<file path="config.mk">
export PLATFORM = ihp-sg13g2
export DESIGN_NAME = pw_weight_tile_streamer_flat
export DESIGN_NICKNAME = d
export VERILOG_FILES = /design/src/rtl/pw_pkg.sv /design/src/rtl/pw_weight_tile_streamer_if.sv /design/src/rtl/pw_wstream_ctr.sv /design/src/rtl/pw_weight_tile_streamer.sv /design/src/flat_wrapper.sv
export SDC_FILE = /design/constraint.sdc
export NUM_CORES = 1
export LEC_CHECK = 0
export BUFFER_PORTS_ARGS = -buffer_cell sg13g2_buf_2
export CAP_MARGIN = 20
export CORE_ASPECT_RATIO = 0.75
export CORE_UTILIZATION = 50
export CTS_BUF_LIST = sg13g2_buf_16
export CTS_CLUSTER_DIAMETER = 60
export DETAILED_ROUTE_END_ITERATION = 6
export HOLD_SLACK_MARGIN = 0.12
export PLACE_DENSITY = 0.79
export SYNTH_ARGS = -nofsm -noshare
export SYNTH_HDL_FRONTEND = slang
export SYNTH_HIERARCHICAL = 1
export SYNTH_SLANG_ARGS = --single-unit
</file>
<file path="constraint.sdc">
create_clock -name clk -period 2.57 [get_ports clk]
set_input_delay 0.514 -clock clk [delete_from_list [all_inputs] [get_ports clk]]
set_output_delay 0.514 -clock clk [all_outputs]
set_load 0.01 [all_outputs]
</file>
<file path="src/rtl/pw_pkg.sv">
// pw_pkg: shared definitions for the pointwise weight tile streamer.
//   - controller state encoding
//   - beat geometry (16 weight bytes per 128-bit beat)
//   - beat count derivation and beat -> (lane, cin base) mapping helpers
package pw_pkg;

  typedef enum logic [2:0] {
    ST_IDLE    = 3'd0,
    ST_START   = 3'd1,
    ST_FETCH   = 3'd2,
    ST_FLUSH   = 3'd3,
    ST_WAIT_LD = 3'd4
  } pw_state_t;

  localparam int BEAT_BYTES      = 16;
  localparam int BEAT_W          = 8 * BEAT_BYTES;
  localparam int MAX_OUTSTANDING = 2;

  function automatic int nbeats(input int lanes, input int kt);
    return (lanes * kt) / BEAT_BYTES;
  endfunction

  function automatic int beats_per_lane(input int kt);
    return kt / BEAT_BYTES;
  endfunction

  // Beats are cin-fast: consecutive beats walk the cin axis of one lane.
  function automatic int beat_lane(input int n, input int kt);
    return n / beats_per_lane(kt);
  endfunction

  function automatic int beat_cin_base(input int n, input int kt);
    return (n % beats_per_lane(kt)) * BEAT_BYTES;
  endfunction

endpackage

</file>
<file path="src/rtl/pw_weight_tile_streamer_if.sv">
// pw_weight_tile_streamer_if: weight-memory read port.
//   mem_req/mem_addr  request, taken when mem_req && mem_gnt
//   mem_gnt           grant from memory
//   mem_rvalid/rdata  one in-order response per granted request
// master = streamer side, slave = memory side.
interface pw_weight_tile_streamer_if
  import pw_pkg::*;
#(
  parameter int ADDR_W = 16
);
  logic              mem_req;
  logic [ADDR_W-1:0] mem_addr;
  logic              mem_gnt;
  logic              mem_rvalid;
  logic [BEAT_W-1:0] mem_rdata;

  modport master (
    output mem_req, mem_addr,
    input  mem_gnt, mem_rvalid, mem_rdata
  );

  modport slave (
    input  mem_req, mem_addr,
    output mem_gnt, mem_rvalid, mem_rdata
  );
endinterface

</file>
<file path="src/rtl/pw_wstream_ctr.sv">
// pw_wstream_ctr: issue/return counters for one tile transfer.
//   clear         zero both counters (transfer accepted)
//   issue         one request granted this cycle
//   ret           one response accepted this cycle
//   issued        requests granted so far
//   returned      responses accepted so far
//   can_issue     more beats to request and fewer than MAX_OUTSTANDING in flight
//   all_returned  every beat of the tile has come back
module pw_wstream_ctr
  import pw_pkg::*;
#(
  parameter int NBEATS = 64,
  parameter int CNT_W  = $clog2(NBEATS + 1)
) (
  input  logic             clk,
  input  logic             rst_n,
  input  logic             clear,
  input  logic             issue,
  input  logic             ret,
  output logic [CNT_W-1:0] issued,
  output logic [CNT_W-1:0] returned,
  output logic             can_issue,
  output logic             all_returned
);

  logic [CNT_W-1:0] outstanding;

  always_ff @(posedge clk or negedge rst_n) begin
    if (!rst_n) begin
      issued   <= '0;
      returned <= '0;
    end else if (clear) begin
      issued   <= '0;
      returned <= '0;
    end else begin
      if (issue) issued   <= issued + 1'b1;
      if (ret)   returned <= returned + 1'b1;
    end
  end

  assign outstanding  = issued - returned;
  assign can_issue    = (issued < CNT_W'(NBEATS)) &&
                        (outstanding < CNT_W'(MAX_OUTSTANDING));
  assign all_returned = (returned == CNT_W'(NBEATS));

endmodule

</file>
<file path="src/rtl/pw_weight_tile_streamer.sv">
// pw_weight_tile_streamer: fetches one LANES x KT weight tile from memory
// as NBEATS 128-bit beats and streams them into a tile buffer.
//   clk, rst_n       clock, async active-low reset
//   start            begin a transfer (IDLE only); base_addr sampled then
//   auto_commit      pulse bank_commit together with done
//   busy, done       not IDLE / one-cycle end-of-transfer pulse
//   mem              weight-memory read port (master)
//   load_start       one-cycle pulse opening the buffer load
//   w_valid, w_data  registered beat stream, no backpressure
//   w_done           one-cycle pulse after the last beat
//   load_done        buffer has absorbed the tile
//   bank_commit      buffer bank switch
//
// state      | meaning
// ST_IDLE    | waiting for start
// ST_START   | load_start pulse, no requests yet
// ST_FETCH   | issuing requests (<= 2 in flight), forwarding responses
// ST_FLUSH   | w_done pulse
// ST_WAIT_LD | waiting for load_done, then done/bank_commit
module pw_weight_tile_streamer
  import pw_pkg::*;
#(
  parameter int LANES  = 32,
  parameter int KT     = 32,
  parameter int ADDR_W = 16
) (
  input  logic                        clk,
  input  logic                        rst_n,
  input  logic                        start,
  input  logic [ADDR_W-1:0]           base_addr,
  input  logic                        auto_commit,
  output logic                        busy,
  output logic                        done,
  pw_weight_tile_streamer_if.master   mem,
  output logic                        load_start,
  output logic                        w_valid,
  output logic [BEAT_W-1:0]           w_data,
  output logic                        w_done,
  input  logic                        load_done,
  output logic                        bank_commit
);

  localparam int NBEATS = nbeats(LANES, KT);
  localparam int CNT_W  = $clog2(NBEATS + 1);

  pw_state_t         state_q, state_d;
  logic [ADDR_W-1:0] base_q;
  logic [CNT_W-1:0]  issued, returned;
  logic              can_issue, all_returned;
  logic              accept_start, issue, accept_rsp;
  logic              req_c;
  logic              w_valid_q;
  logic [BEAT_W-1:0] w_data_q;

  assign accept_start = (state_q == ST_IDLE) && start;
  assign issue        = req_c && mem.mem_gnt;
  // Responses only count while a tile is being fetched and not yet complete;
  // strays in IDLE or past the last beat are dropped.
  assign accept_rsp   = (state_q == ST_FETCH) && !all_returned && mem.mem_rvalid;

  pw_wstream_ctr #(
    .NBEATS (NBEATS),
    .CNT_W  (CNT_W)
  ) u_ctr (
    .clk          (clk),
    .rst_n        (rst_n),
    .clear        (accept_start),
    .issue        (issue),
    .ret          (accept_rsp),
    .issued       (issued),
    .returned     (returned),
    .can_issue    (can_issue),
    .all_returned (all_returned)
  );

  always_ff @(posedge clk or negedge rst_n) begin
    if (!rst_n) begin
      state_q   <= ST_IDLE;
      base_q    <= '0;
      w_valid_q <= 1'b0;
      w_data_q  <= '0;
    end else begin
      state_q   <= state_d;
      w_valid_q <= accept_rsp;
      if (accept_start) base_q   <= base_addr;
      if (accept_rsp)   w_data_q <= mem.mem_rdata;
    end
  end

  always_comb begin
    state_d     = state_q;
    req_c       = 1'b0;
    load_start  = 1'b0;
    w_done      = 1'b0;
    done        = 1'b0;
    bank_commit = 1'b0;
    case (state_q)
      ST_IDLE: begin
        if (start) state_d = ST_START;
      end
      ST_START: begin
        load_start = 1'b1;
        state_d    = ST_FETCH;
      end
      ST_FETCH: begin
        req_c = can_issue;
        // The last beat's w_valid is visible in this same cycle.
        if (all_returned) state_d = ST_FLUSH;
      end
      ST_FLUSH: begin
        w_done  = 1'b1;
        state_d = ST_WAIT_LD;
      end
      ST_WAIT_LD: begin
        if (load_done) begin
          done        = 1'b1;
          bank_commit = auto_commit;
          state_d     = ST_IDLE;
        end
      end
      default: state_d = ST_IDLE;
    endcase
  end

  assign busy         = (state_q != ST_IDLE);
  assign mem.mem_req  = req_c;
  // Address wraps modulo 2^ADDR_W.
  assign mem.mem_addr = base_q + ADDR_W'(issued);
  assign w_valid      = w_valid_q;
  assign w_data       = w_data_q;

endmodule

</file>
<file path="src/flat_wrapper.sv">
// flat-port wrapper written by rule: the top's interface ports become plain ports
module pw_weight_tile_streamer_flat import pw_pkg::*;
#(
  parameter int LANES  = 32,
  parameter int KT     = 32,
  parameter int ADDR_W = 16
)
  (clk, rst_n, start, base_addr, auto_commit, busy, done, load_start, w_valid, w_data, w_done, load_done, bank_commit, mem_mem_req, mem_mem_addr, mem_mem_gnt, mem_mem_rvalid, mem_mem_rdata);
  pw_weight_tile_streamer_if #(.ADDR_W(ADDR_W)) mem_i ();
  input  logic clk;
  input  logic rst_n;
  input  logic start;
  input  logic [ADDR_W-1:0] base_addr;
  input  logic auto_commit;
  output logic busy;
  output logic done;
  output logic load_start;
  output logic w_valid;
  output logic [BEAT_W-1:0] w_data;
  output logic w_done;
  input  logic load_done;
  output logic bank_commit;
  output wire logic [$bits(mem_i.mem_req)-1:0] mem_mem_req;
  output wire logic [$bits(mem_i.mem_addr)-1:0] mem_mem_addr;
  input wire logic [$bits(mem_i.mem_gnt)-1:0] mem_mem_gnt;
  input wire logic [$bits(mem_i.mem_rvalid)-1:0] mem_mem_rvalid;
  input wire logic [$bits(mem_i.mem_rdata)-1:0] mem_mem_rdata;
  assign mem_mem_req = mem_i.mem_req;
  assign mem_mem_addr = mem_i.mem_addr;
  assign mem_i.mem_gnt = mem_mem_gnt;
  assign mem_i.mem_rvalid = mem_mem_rvalid;
  assign mem_i.mem_rdata = mem_mem_rdata;
  pw_weight_tile_streamer #(.LANES(LANES), .KT(KT), .ADDR_W(ADDR_W)) u_core (.clk(clk), .rst_n(rst_n), .start(start), .base_addr(base_addr), .auto_commit(auto_commit), .busy(busy), .done(done), .mem(mem_i), .load_start(load_start), .w_valid(w_valid), .w_data(w_data), .w_done(w_done), .load_done(load_done), .bank_commit(bank_commit));
endmodule
</file>
# Word level (Yosys, flattened, before mapping)
# Cells that the tools add are included.
# totals
register_bits	162
input_bits	151
out_inout_bits	151
word_cells	46
# classes
n_addsub	4
magnitude_cmp	2
n_eq_ne	8
n_mux	15
n_reduce_logical	11
# ops
op	count
$mux W7	4
$add A16 B7 Y16	1
$pmux W3 S5	1
$add A7 B1 Y7 const B	2
$mux W3	3
$eq A7 B7 Y1 const B	1
$lt A7 B2 Y1 const B	1
$lt A7 B7 Y1 const B	1
$mux W1	7
$sub A7 B7 Y7	1
$eq A3 B2 Y1 const B	2
$logic_and A1 B1 Y1	5
$ne A2 B2 Y1 const B	2
$reduce_bool A2 Y1	2
$eq A3 B1 Y1 const B	1
$eq A3 B3 Y1 const B	1
$logic_not A3 Y1	1
$reduce_and A3 Y1	1
$reduce_bool A3 Y1	1
$ne A2 B1 Y1 const B	1
$logic_not A1 Y1	1

# Depth between registers and ports, before layout
# Gate-level depths: netlist (run 1).
# logic_depth
depth_word	7
ltp_mapped	14
depth_no_buf	13

# Modules after synthesis
# The synthesis (run 1) kept the hierarchy.
# modules_own_cells
module	n_inst	cells_per_inst	area_each_um2	seq_area_each_um2
pw_weight_tile_streamer	1	411	11020.6	7250.3
pw_wstream_ctr	1	98	1554.9	685.8

# Worst setup path after synthesis (run 1)
# OpenSTA, ideal clock, no wires.
# synth_timing
path_type	reg-to-reg
start	register u_core.u_ctr.issued[0]
end	register u_core.u_ctr.issued[6]
setup_time_ns	0.122
t_arrival_ns	1.772
required_ns	2.448
slack_ns	0.676
stages_incl_launch_ff	14
n_path_buf	0
period_less_slack_ns	1.894
cell_sequence	dfrbpq_1 -> nand2b_2 -> nand2_2 -> a221oi_1 -> nor2_1 -> a21o_1 -> a221oi_1 -> and3_1 -> and2_1 -> nand3_1 -> nor2_1 -> nand4_1 -> xor2_1 -> nor2_1
# synth_between
elab_chain_cells	6
word_cells_on_any_way	10
cone_classes	add/sub: 2; order compare: 2; mux: 3; reduce/logical: 3
# synth_lines
item	line_no	source
start, declared	pw_wstream_ctr.sv:20	output logic [CNT_W-1:0] issued,
start signal, assigned	pw_wstream_ctr.sv:36	if (issue) issued <= issued + 1'b1;
$sub A7 B7 Y7	pw_wstream_ctr.sv:41	assign outstanding = issued - returned;
$lt A7 B2 Y1	pw_wstream_ctr.sv:43	(outstanding < CNT_W'(MAX_OUTSTANDING));
$logic_and A1 B1 Y1 *	pw_wstream_ctr.sv:42	assign can_issue = (issued < CNT_W'(NBEATS)) &&
via u_core.can_issue	pw_weight_tile_streamer.sv:49	logic can_issue, all_returned;
$mux W1 *	pw_weight_tile_streamer.sv:97	case (state_q)
via mem_mem_req	flat_wrapper.sv:23	output wire logic [$bits(mem_i.mem_req)-1:0] mem_mem_req;
$logic_and A1 B1 Y1 *	pw_weight_tile_streamer.sv:56	assign issue = req_c && mem.mem_gnt;
via u_core.issue	pw_weight_tile_streamer.sv:50	logic accept_start, issue, accept_rsp;
$reduce_bool A2 Y1 (no source line) *	--	
# The timed path passes the listed nets; every way through them passes the cells marked *. The select of a mux whose other input is x is not followed.
# A chain may end at the register's enable or synchronous reset.

# Final worst setup path (run 1)
# layout_timing
start	register u_core.u_ctr.issued[3]
end	output port mem_mem_addr[15]
# layout_between
elab_chain_cells	1
# layout_lines
item	line_no	source
$add A16 B7 Y16	pw_weight_tile_streamer.sv:128	assign mem.mem_addr = base_q + ADDR_W'(issued);
end, declared	flat_wrapper.sv:24	output wire logic [$bits(mem_i.mem_addr)-1:0] mem_mem_addr;
# Every way passes these cells.

==> qor.txt, run 1 <==
Pwr Total: 12300 uW
CP Data Required Time: 2060 ps
fin area: 17700 sq um
Post-layout nets: 1045
Die Footprint: 37600 sq um
Seq/Total Area, Yosys: 63.1%
synth top area cells: dfrbpq_1, mux2_1, xnor2_1, nor2_1, xor2_1
Worst Tran Pin Value: 350 ps
gpl congestion: 0.583
max incr delay on CP: 240 ps
worst-skew pair later-pin latency: 280 ps
setup violators final: 0
fmax: 0.419 GHz
vias in the first global route: 5680
Syn Nets: 660
origin of the worst setup path: u_core/u_ctr/issued[3]
tapcells inserted: 0
Synth area leader: dfrbpq_1
Crit path top cell by count: nor4_1
GR Overflow Total: 0
Data arrival, critical path: 1870 ps
H-tree levels: 5
Mapped Cells: 509
crit start category: flip-flop
Netlist cell types: 30
Setup TNS: 0 ps
post-DP HPWL: 24200 microns
chip width: 218 microns
antenna violations before repair: 0
Initial Utilization: 52.1%
status: finished with violations
Worst R2R Setup Slack: 440 ps
Pre-Repair DR Iteration Count: 4
largest net degree at the start of global routing: 17
failing checks: max-fanout violations
Mapped Area: 12600 sq um
max-fanout violation count: 1
Rows: 35
clock sinks: 162
Num CTS Buffers: 49
Hold-fix buffers, CTS: 0
ANT cells: 0
max-cap violation count: 0
CTS tree: done
GRT Overall Usage: 10.8%
crit path capture type: output pin
RR Startpoint: u_core/u_ctr/returned[5]
Crit Path Class: reg -> out
clock slew at reported path FFs: 20 ps
cell at the slowest stage of the critical path: nor4_1
fraction of layout cells with a size suffix above 1: 39.8%
final WL: 31400 microns
initial drt markers: 282
Vias/cell: 5.93
Slew Viols, Final: 0
Routed wire per std cell: 35.1 microns
Avg Cell Area, Syn: 24.7 sq um
clk buf depth: 3
Ys Warns: 5
first-pass GRT wire length: 45400 microns
clock root buffer master: buf_16
Vert. Die Dim: 172 microns
worst min-delay path class: reg -> reg
ANT nets after route: 0
slew margin rel.: 86.1%
Post-CTS Setup Inserts: 0
Core Footprint: 24100 sq um
Main synth FF type: dfrbpq_1
vias: 5297
Fin Hold WS: 299 ps
Hold Violations, Final: 0
Max VDD drop: 5130 uV
flops & latches, synth: 162
power per standard cell area: 696 nW/um^2
DP Area: 15500 sq um
# IOs: 302
unrepaired setup endpoints after global routing: no
Worst Skew: 13.7 ps
Synth top area share: 63.1%
post-CTS sizing: 0
Leak: 0.585 uW
number of I/O port buffers: 301
Residual DRC: 0
HP Start: u_core/state_q[2]
final period utilization: 92.9%
synth-to-layout area growth: 41.1%
CP max FO: 8
crit path cell chain: buf_1 -> xnor2_1 -> or3_1 -> nor4_1 -> nor4_2 -> nor4_1 -> xor2_1 -> buf_2
number of fill cells in the layout: 923
Final min period: 2390 ps
per-stage QoR:
stage / utilization, % / cells / setup WS, ps
2_1_floorplan: - / 509 / 676
3_3_place_gp: 64.3 / 843 / 582
3_5_place_dp: 64.3 / 843 / 436
4_1_cts: 73.5 / 894 / 193
5_1_grt: 73.5 / 894 / 65.4
6_report: 73.5 / 894 / 182
cell families after synthesis:
logic type / count (synthesis) / share of synthesized area (%)
buffers and inverters: 37 / 2.18
multiplexers: 143 / 20.6
flip-flops: 162 / 63.1
XOR/XNOR: 42 / 4.85
AO/OA/AOI/OAI: 23 / 2.03
AND/OR/NAND/NOR: 102 / 7.19
per-layer routing:
layer / vias to the layer above / GRT usage, % / wire length, microns
Metal5: - / 0 / 29
Metal4: 6 / 0.0972 / 337
Metal3: 77 / 17.4 / 14200
Metal2: 2538 / 26.8 / 16800
Metal1: 2676 / - / -
path summary, 6_finish.rpt:
kind                                                to  depth (start not counted)
max in group asynchronous            u_core/w_data[59]                          4
worst min-delay path                 u_core/state_q[1]                          1
worst max register to register       u_core/w_data[53]                          9
min in group asynchronous       u_core/u_ctr/issued[5]                          1
worst max-delay path                  mem_mem_addr[15]                          8
worst min register to register       u_core/state_q[1]                          1
registers in the layout (all words and copies together), names as in the netlist:
register	flops
u_core/state_q	3
u_core/u_ctr/issued	7
u_core/w_data	128
u_core/w_valid	1
u_core/base_q	16
u_core/u_ctr/returned	7
worst max-delay path, delay by kind of cell, from the launching register on:
family / cells / cell delay (ps)
flip-flops: 1 / 200
XOR/XNOR: 2 / 320
buffers and inverters: 2 / 290
AND/OR/NAND/NOR: 4 / 780
report_power, final:
group	switching [uW]	total (uW)	internal (uW)
combinational	1380	3050	1670
clock	978	3740	2760
sequential	500	5560	5060
total	2850	12300	9490
cells in the mapped netlist, types with 3 or more instances:
cell type,count
inv_1,15
dfrbpq_1,162
xor2_1,15
nand2b_1,3
xnor2_1,27
nor3_1,5
nand3_1,8
and2_1,5
or2_1,4
and3_1,3
mux2_1,142
buf_1,20
a22oi_1,3
nor2b_1,3
nor4_1,7
a21o_1,4
nand2_1,20
a221oi_1,4
o21ai_1,11
nand4_1,4
nor2_1,32
layout make-up:
type,instances,area (sq um),area share (%)
sequential,162,7940,44.7
multi-input combinational,310,4370,24.6
timing repair buffer,356,3130,17.6
clock buffer,49,2220,12.5
inverter,15,81.6,0.460
clock inverter,2,10.9,0.0613
layout by cell type, fill, tap and decap left out, drive strengths merged, types with 2 or more instances in the layout:
cell type  count
inv           17
nor4           8
nand4          4
mux2         143
nand3b         2
a22oi          3
nor3           5
nand2         21
xnor2         27
and2           5
o21ai         11
dfrbpq       162
nand2b         5
and3           3
a221oi         4
buf          405
xor2          15
nor2          32
nand3          8
a21o           4
nor2b          3
or2            4
No activity file was read; power rests on OpenSTA's default activity.
==> inputs of run 2 (changes only) <==
--- a/config.mk
+++ b/config.mk
@@ -5,15 +5,15 @@
 export SDC_FILE = /design/constraint.sdc
 export NUM_CORES = 1
 export LEC_CHECK = 0
-export BUFFER_PORTS_ARGS = -buffer_cell sg13g2_buf_2
 export CAP_MARGIN = 20
 export CORE_ASPECT_RATIO = 0.75
-export CORE_UTILIZATION = 50
+export CORE_UTILIZATION = 45
 export CTS_BUF_LIST = sg13g2_buf_16
 export CTS_CLUSTER_DIAMETER = 60
 export DETAILED_ROUTE_END_ITERATION = 6
+export DONT_BUFFER_PORTS = 1
 export HOLD_SLACK_MARGIN = 0.12
-export PLACE_DENSITY = 0.79
+export PLACE_DENSITY = 0.59
 export SYNTH_ARGS = -nofsm -noshare
 export SYNTH_HDL_FRONTEND = slang
 export SYNTH_HIERARCHICAL = 1
==> run 2 against run 1 <==
Net effect:
- the run still ends with max-fanout violations unresolved
- worst setup slack better by 61 ps
- clock power hardly changed
- non-clock buffer count fell by 327
- register-to-register slack better by 40 ps
- combinational power fell by 45%
- cell count down 37%
- sequential share of layout area up 8.8 points
- core utilization shrank 18 points
- die area up 9.0%
- global-route usage shrank 2.8 points
- via count fell by 24%
- critical endpoint unchanged
- largest cell class unchanged
- largest power group unchanged
- highest routed layer is now Metal4
==> qor.txt, run 2 (synthesis gave the netlist of run 1 again) <==
origin of the worst setup path: u_core/u_ctr/issued[0]
H-tree levels: 5
Initial Utilization: 46.7%
Residual DRC: 0
GR Overflow Total: 0
Worst Skew: 20.0 ps
vias in the first global route: 4376
Max VDD drop: 5870 uV
failing checks: max-fanout violations
gpl congestion: 0.572
clock root buffer master: buf_16
CP bufs+invs: 1
crit path capture type: output pin
worst min-delay path class: reg -> reg
power per standard cell area: 766 nW/um^2
fraction of layout cells with a size suffix above 1: 10.1%
clock slew at reported path FFs: 20 ps
number of I/O port buffers: 0
CTS tree: done
Metal3 WL post-DR: 11900 microns
largest net degree at the start of global routing: 163
Worst path top cell family by delay: simple AND/OR/NAND/NOR gates
ANT nets after route: 0
cell at the slowest stage of the critical path: nor4_2
Post-layout nets: 718
Final min period: 2330 ps
Metal2 WL: 13500 microns
max-fanout violation count: 1
unrepaired setup endpoints after global routing: no
most frequent cells in the layout: dfrbpq_1, mux2_1, buf_16
# placed instances: 516
setup violators final: 0
Setup TNS: 0 ps
post-CTS sizing: 0
Data arrival, critical path: 1810 ps
tapcells inserted: 0
clk buf depth: 3
crit path cell chain: buf_1 -> a21o_1 -> a221oi_1 -> nor4_1 -> nor4_2 -> nor4_1 -> xor2_1
first-pass GRT wire length: 36000 microns
Hold Violations, Final: 0
crit start category: flip-flop
Vert. Die Dim: 180 microns
Pre-Repair DR Iteration Count: 4
Reg power frac: 52.3%
CP Data Required Time: 2060 ps
Layout Cells excl Fill: 567
max reg flops: 128
Psw: 2500 uW
Leak: 0.902 uW
Vias/cell: 7.06
final period utilization: 90.6%
clock sinks: 162
ANT cells: 0
Comb power frac: 14.9%
status: finished with violations
commonest non-fill, non-tap cell in the layout: dfrbpq_1
Pint: 8860 uW
clock network fraction of total power: 32.8%
initial drt markers: 218
chip width: 228 microns
# IOs: 302
vias: 4002
Slew Viols, Final: 0
Post-CTS Setup Inserts: 0
CP max FO: 8
sw frac: 22.0%
Core Footprint: 26900 sq um
Crit path top cell by count: nor4_1
Die Footprint: 41000 sq um
max-cap violation count: 0
fmax: 0.430 GHz
worst-skew pair later-pin latency: 290 ps
synth-to-layout area growth: 17.9%
HP Start: u_core/state_q[2]
RR Startpoint: u_core/u_ctr/returned[0]
Crit Path Class: reg -> out
slew margin rel.: 85.4%
Routed wire per std cell: 45.1 microns
Pwr Total: 11400 uW
Worst Tran Pin Value: 367 ps
Rows: 37
final WL: 25600 microns
GRT Overall Usage: 7.98%
antenna violations before repair: 0
Num CTS Buffers: 49
post-DP HPWL: 19600 microns
Hold-fix buffers, CTS: 0
max incr delay on CP: 340 ps
wire length on Metal4: 235 microns
## run 2: path summary, 6_finish.rpt
kind / end / depth (start not counted) / slack, ps
setup / recovery: mem_mem_addr[15] / 7 / 240
hold / removal: u_core/state_q[1] / 1 / 310
setup reg to reg: u_core/u_ctr/issued[6] / 13 / 480
hold reg to reg: u_core/state_q[1] / 1 / 310
max in group asynchronous: u_core/w_data[12] / 0 / 1990
min in group asynchronous: u_core/base_q[2] / 0 / 350
## run 2: cell type report
type / instances / area (sq um)
fillers: 1275 / 12100
flip-flops and latches: 162 / 7940
inverters: 15 / 81.6
clock inverters: 2 / 10.9
multi-input cells: 310 / 4370
clock buffers: 49 / 2220
repair buffers: 29 / 214
## run 2: stage by stage
step	cell area [sq um]	setup slack [ps]	util, %	hold slack (ps)
after CTS	14800	252	55.1	306
final	14800	243	55.1	306
after detailed placement	12600	470	46.8	308
after global routing	14800	85.5	55.1	272
after global placement	12600	571	46.8	288
after floorplan	12600	676	-	269
## run 2: layer usage
layer	track usage, %	part of all wire [%]
Metal2	19.1	53
Metal3	13.5	46
Metal4	0	0.92
Metal5	0	0
## run 2: power groups by stage
stage / clock [uW] / combinational, uW / sequential [uW]
2_1_floorplan: 0 / 1450 / 5640
3_3_place_gp: 0 / 1660 / 5990
3_5_place_dp: 0 / 1700 / 5980
4_1_cts: 3760 / 1710 / 5970
5_1_grt: 3870 / 1850 / 6050
6_report: 3720 / 1690 / 5940
==> inputs of run 3 (changes only) <==
--- a/config.mk
+++ b/config.mk
@@ -7,13 +7,13 @@
 export LEC_CHECK = 0
 export CAP_MARGIN = 20
 export CORE_ASPECT_RATIO = 0.75
-export CORE_UTILIZATION = 45
+export CORE_UTILIZATION = 60
 export CTS_BUF_LIST = sg13g2_buf_16
 export CTS_CLUSTER_DIAMETER = 60
 export DETAILED_ROUTE_END_ITERATION = 6
 export DONT_BUFFER_PORTS = 1
 export HOLD_SLACK_MARGIN = 0.12
-export PLACE_DENSITY = 0.59
+export PLACE_DENSITY = 0.76
 export SYNTH_ARGS = -nofsm -noshare
 export SYNTH_HDL_FRONTEND = slang
 export SYNTH_HIERARCHICAL = 1
==> constraint.sdc (replaced) <==
create_clock -name clk -period 2.57 [get_ports clk]
set_input_delay 0 -clock clk [delete_from_list [all_inputs] [get_ports clk]]
set_output_delay 0 -clock clk [all_outputs]
set_load 0.01 [all_outputs]
==> run 3 against run 2 <==
Net effect:
- the run still ends with max-fanout violations unresolved
- first-iteration DRC count increased by 120%
- clock skew decreased by 11 ps
- cell count increased by 27%
- critical endpoint is now u_core/u_ctr/issued[6]
- largest cell class unchanged
==> qor.txt, run 3 (synthesis gave the netlist of run 1 again) <==
status: finished with violations
failing checks: max-fanout violations
Initial Utilization: 62.4%
multi-input logic area: 4370 sq um
wire length on Metal4: 1980 microns
synth-to-layout area growth: 37.8%
ANT cells: 0
# IOs: 302
clock root buffer master: buf_16
post-CTS sizing: 0
register area: 7940 sq um
worst min-delay path class: in -> reg
power per standard cell area: 690 nW/um^2
Slew Viols, Final: 0
gpl congestion: 0.616
antenna violations before repair: 0
number of I/O port buffers: 0
Core Footprint: 20100 sq um
Pre-Repair DR Iteration Count: 5
clk buf depth: 3
max-fanout violation count: 3
unrepaired setup endpoints after global routing: no
ANT nets after route: 0
Final Util: 86.0%
vias: 5212
Max VDD drop: 5580 uV
tapcells inserted: 0
Hold-fix buffers, CTS: 114
Data arrival, critical path: 2310 ps
Pwr Total: 11900 uW
initial drt markers: 478
number of fill cells in the layout: 473
CTS tree: done
max reg flops: 128
Fin Hold WS: 210 ps
Metal2 Usage GRT: 33.7%
Hold Violations, Final: 0
fmax: 0.465 GHz
Routed wire per std cell: 49.4 microns
commonest non-fill, non-tap cell in the layout: dfrbpq_1
Residual DRC: 0
Crit Path Class: reg -> reg
Post-layout nets: 870
Worst Skew: 8.73 ps
GR Metal3 Demand/Resource: 19.9%
vias in the first global route: 5037
H-tree levels: 5
Post-CTS Setup Inserts: 0
post-DP HPWL: 20000 microns
Rows: 32
CP max FO: 8
worst-skew pair later-pin latency: 290 ps
CP Data Required Time: 2730 ps
final WL: 35500 microns
GR Util Metal4: 0.568%
pre-CTS setup slack: 468 ps
Leak: 0.399 uW
slew margin rel.: 67.0%
GRT Overall Usage: 13.1%
setup violators final: 0
Vert. Die Dim: 160 microns
Setup TNS: 0 ps
first-pass GRT wire length: 46200 microns
final period utilization: 83.6%
gr busiest metal: Metal2
crit start category: flip-flop
chip width: 202 microns
max-cap violation count: 0
Metal2 WL: 18400 microns
largest net degree at the start of global routing: 163
clock slew at reported path FFs: 20 ps
crit path capture type: flip-flop
clock sinks: 162
Metal3 WL post-DR: 15100 microns
GR Overflow Total: 0
Final min period: 2150 ps
Die Footprint: 32400 sq um
most frequent cells in the layout: dfrbpq_1, dlygate4sd3_1, mux2_1
Vias/cell: 7.25
Worst Tran Pin Value: 828 ps
final worst setup slack: 420 ps
fraction of layout cells with a size suffix above 1: 7.79%
Num CTS Buffers: 49
-- run 3: path summary, 6_finish.rpt --
kind / startpoint / endpoint / slack [ps] / cells past startpoint
min reg2reg: u_core/state_q[2] / u_core/state_q[1] / 320 / 1
min: mem_mem_rdata[24] / u_core/w_data[24] / 210 / 2
max in group asynchronous: rst_n / u_core/u_ctr/returned[3] / 1290 / 2
min in group asynchronous: rst_n / u_core/state_q[0] / 940 / 1
max: u_core/u_ctr/returned[3] / u_core/u_ctr/issued[6] / 420 / 12
max reg2reg: u_core/u_ctr/returned[3] / u_core/u_ctr/issued[6] / 420 / 12
-- run 3: area by class of cell --
| cell class | count | share of cell area (%) |
|---|---|---|
| clock inverter | 2 | 0.0628 |
| clock buffer | 49 | 12.8 |
| timing repair buffer | 181 | 15.7 |
| inverter | 15 | 0.471 |
| sequential | 162 | 45.8 |
| multi-input combinational | 310 | 25.2 |
-- run 3: critical path: stages, from the launching register on --
cell,delay (ps)
dfrbpq_1,300
xor2_1,220
and2_1,130
mux2_1,100
nand2_1,60
a221oi_1,170
and3_1,210
and2_1,150
nand3_1,130
nor2_1,200
nand4_1,170
xor2_1,130
nor2_1,50
-- run 3: per-layer routing --
layer | part of all wire [%] | up-vias
Metal1 | - | 2311
Metal2 | 52 | 2666
Metal3 | 43 | 231
Metal4 | 5.6 | 4
Metal5 | 0.011 | -
-- run 3: metrics by stage --
step                instances  area, sq um
finish                    719        17300
global route              719        17300
CTS                       682        16700
detailed placement        517        12600
global placement          517        12600
floorplan                 509        12600
-- run 3: where the power goes --
group | switching, uW | internal (uW)
combinational | 904 | 1160
clock | 1050 | 2760
sequential | 1000 | 5070
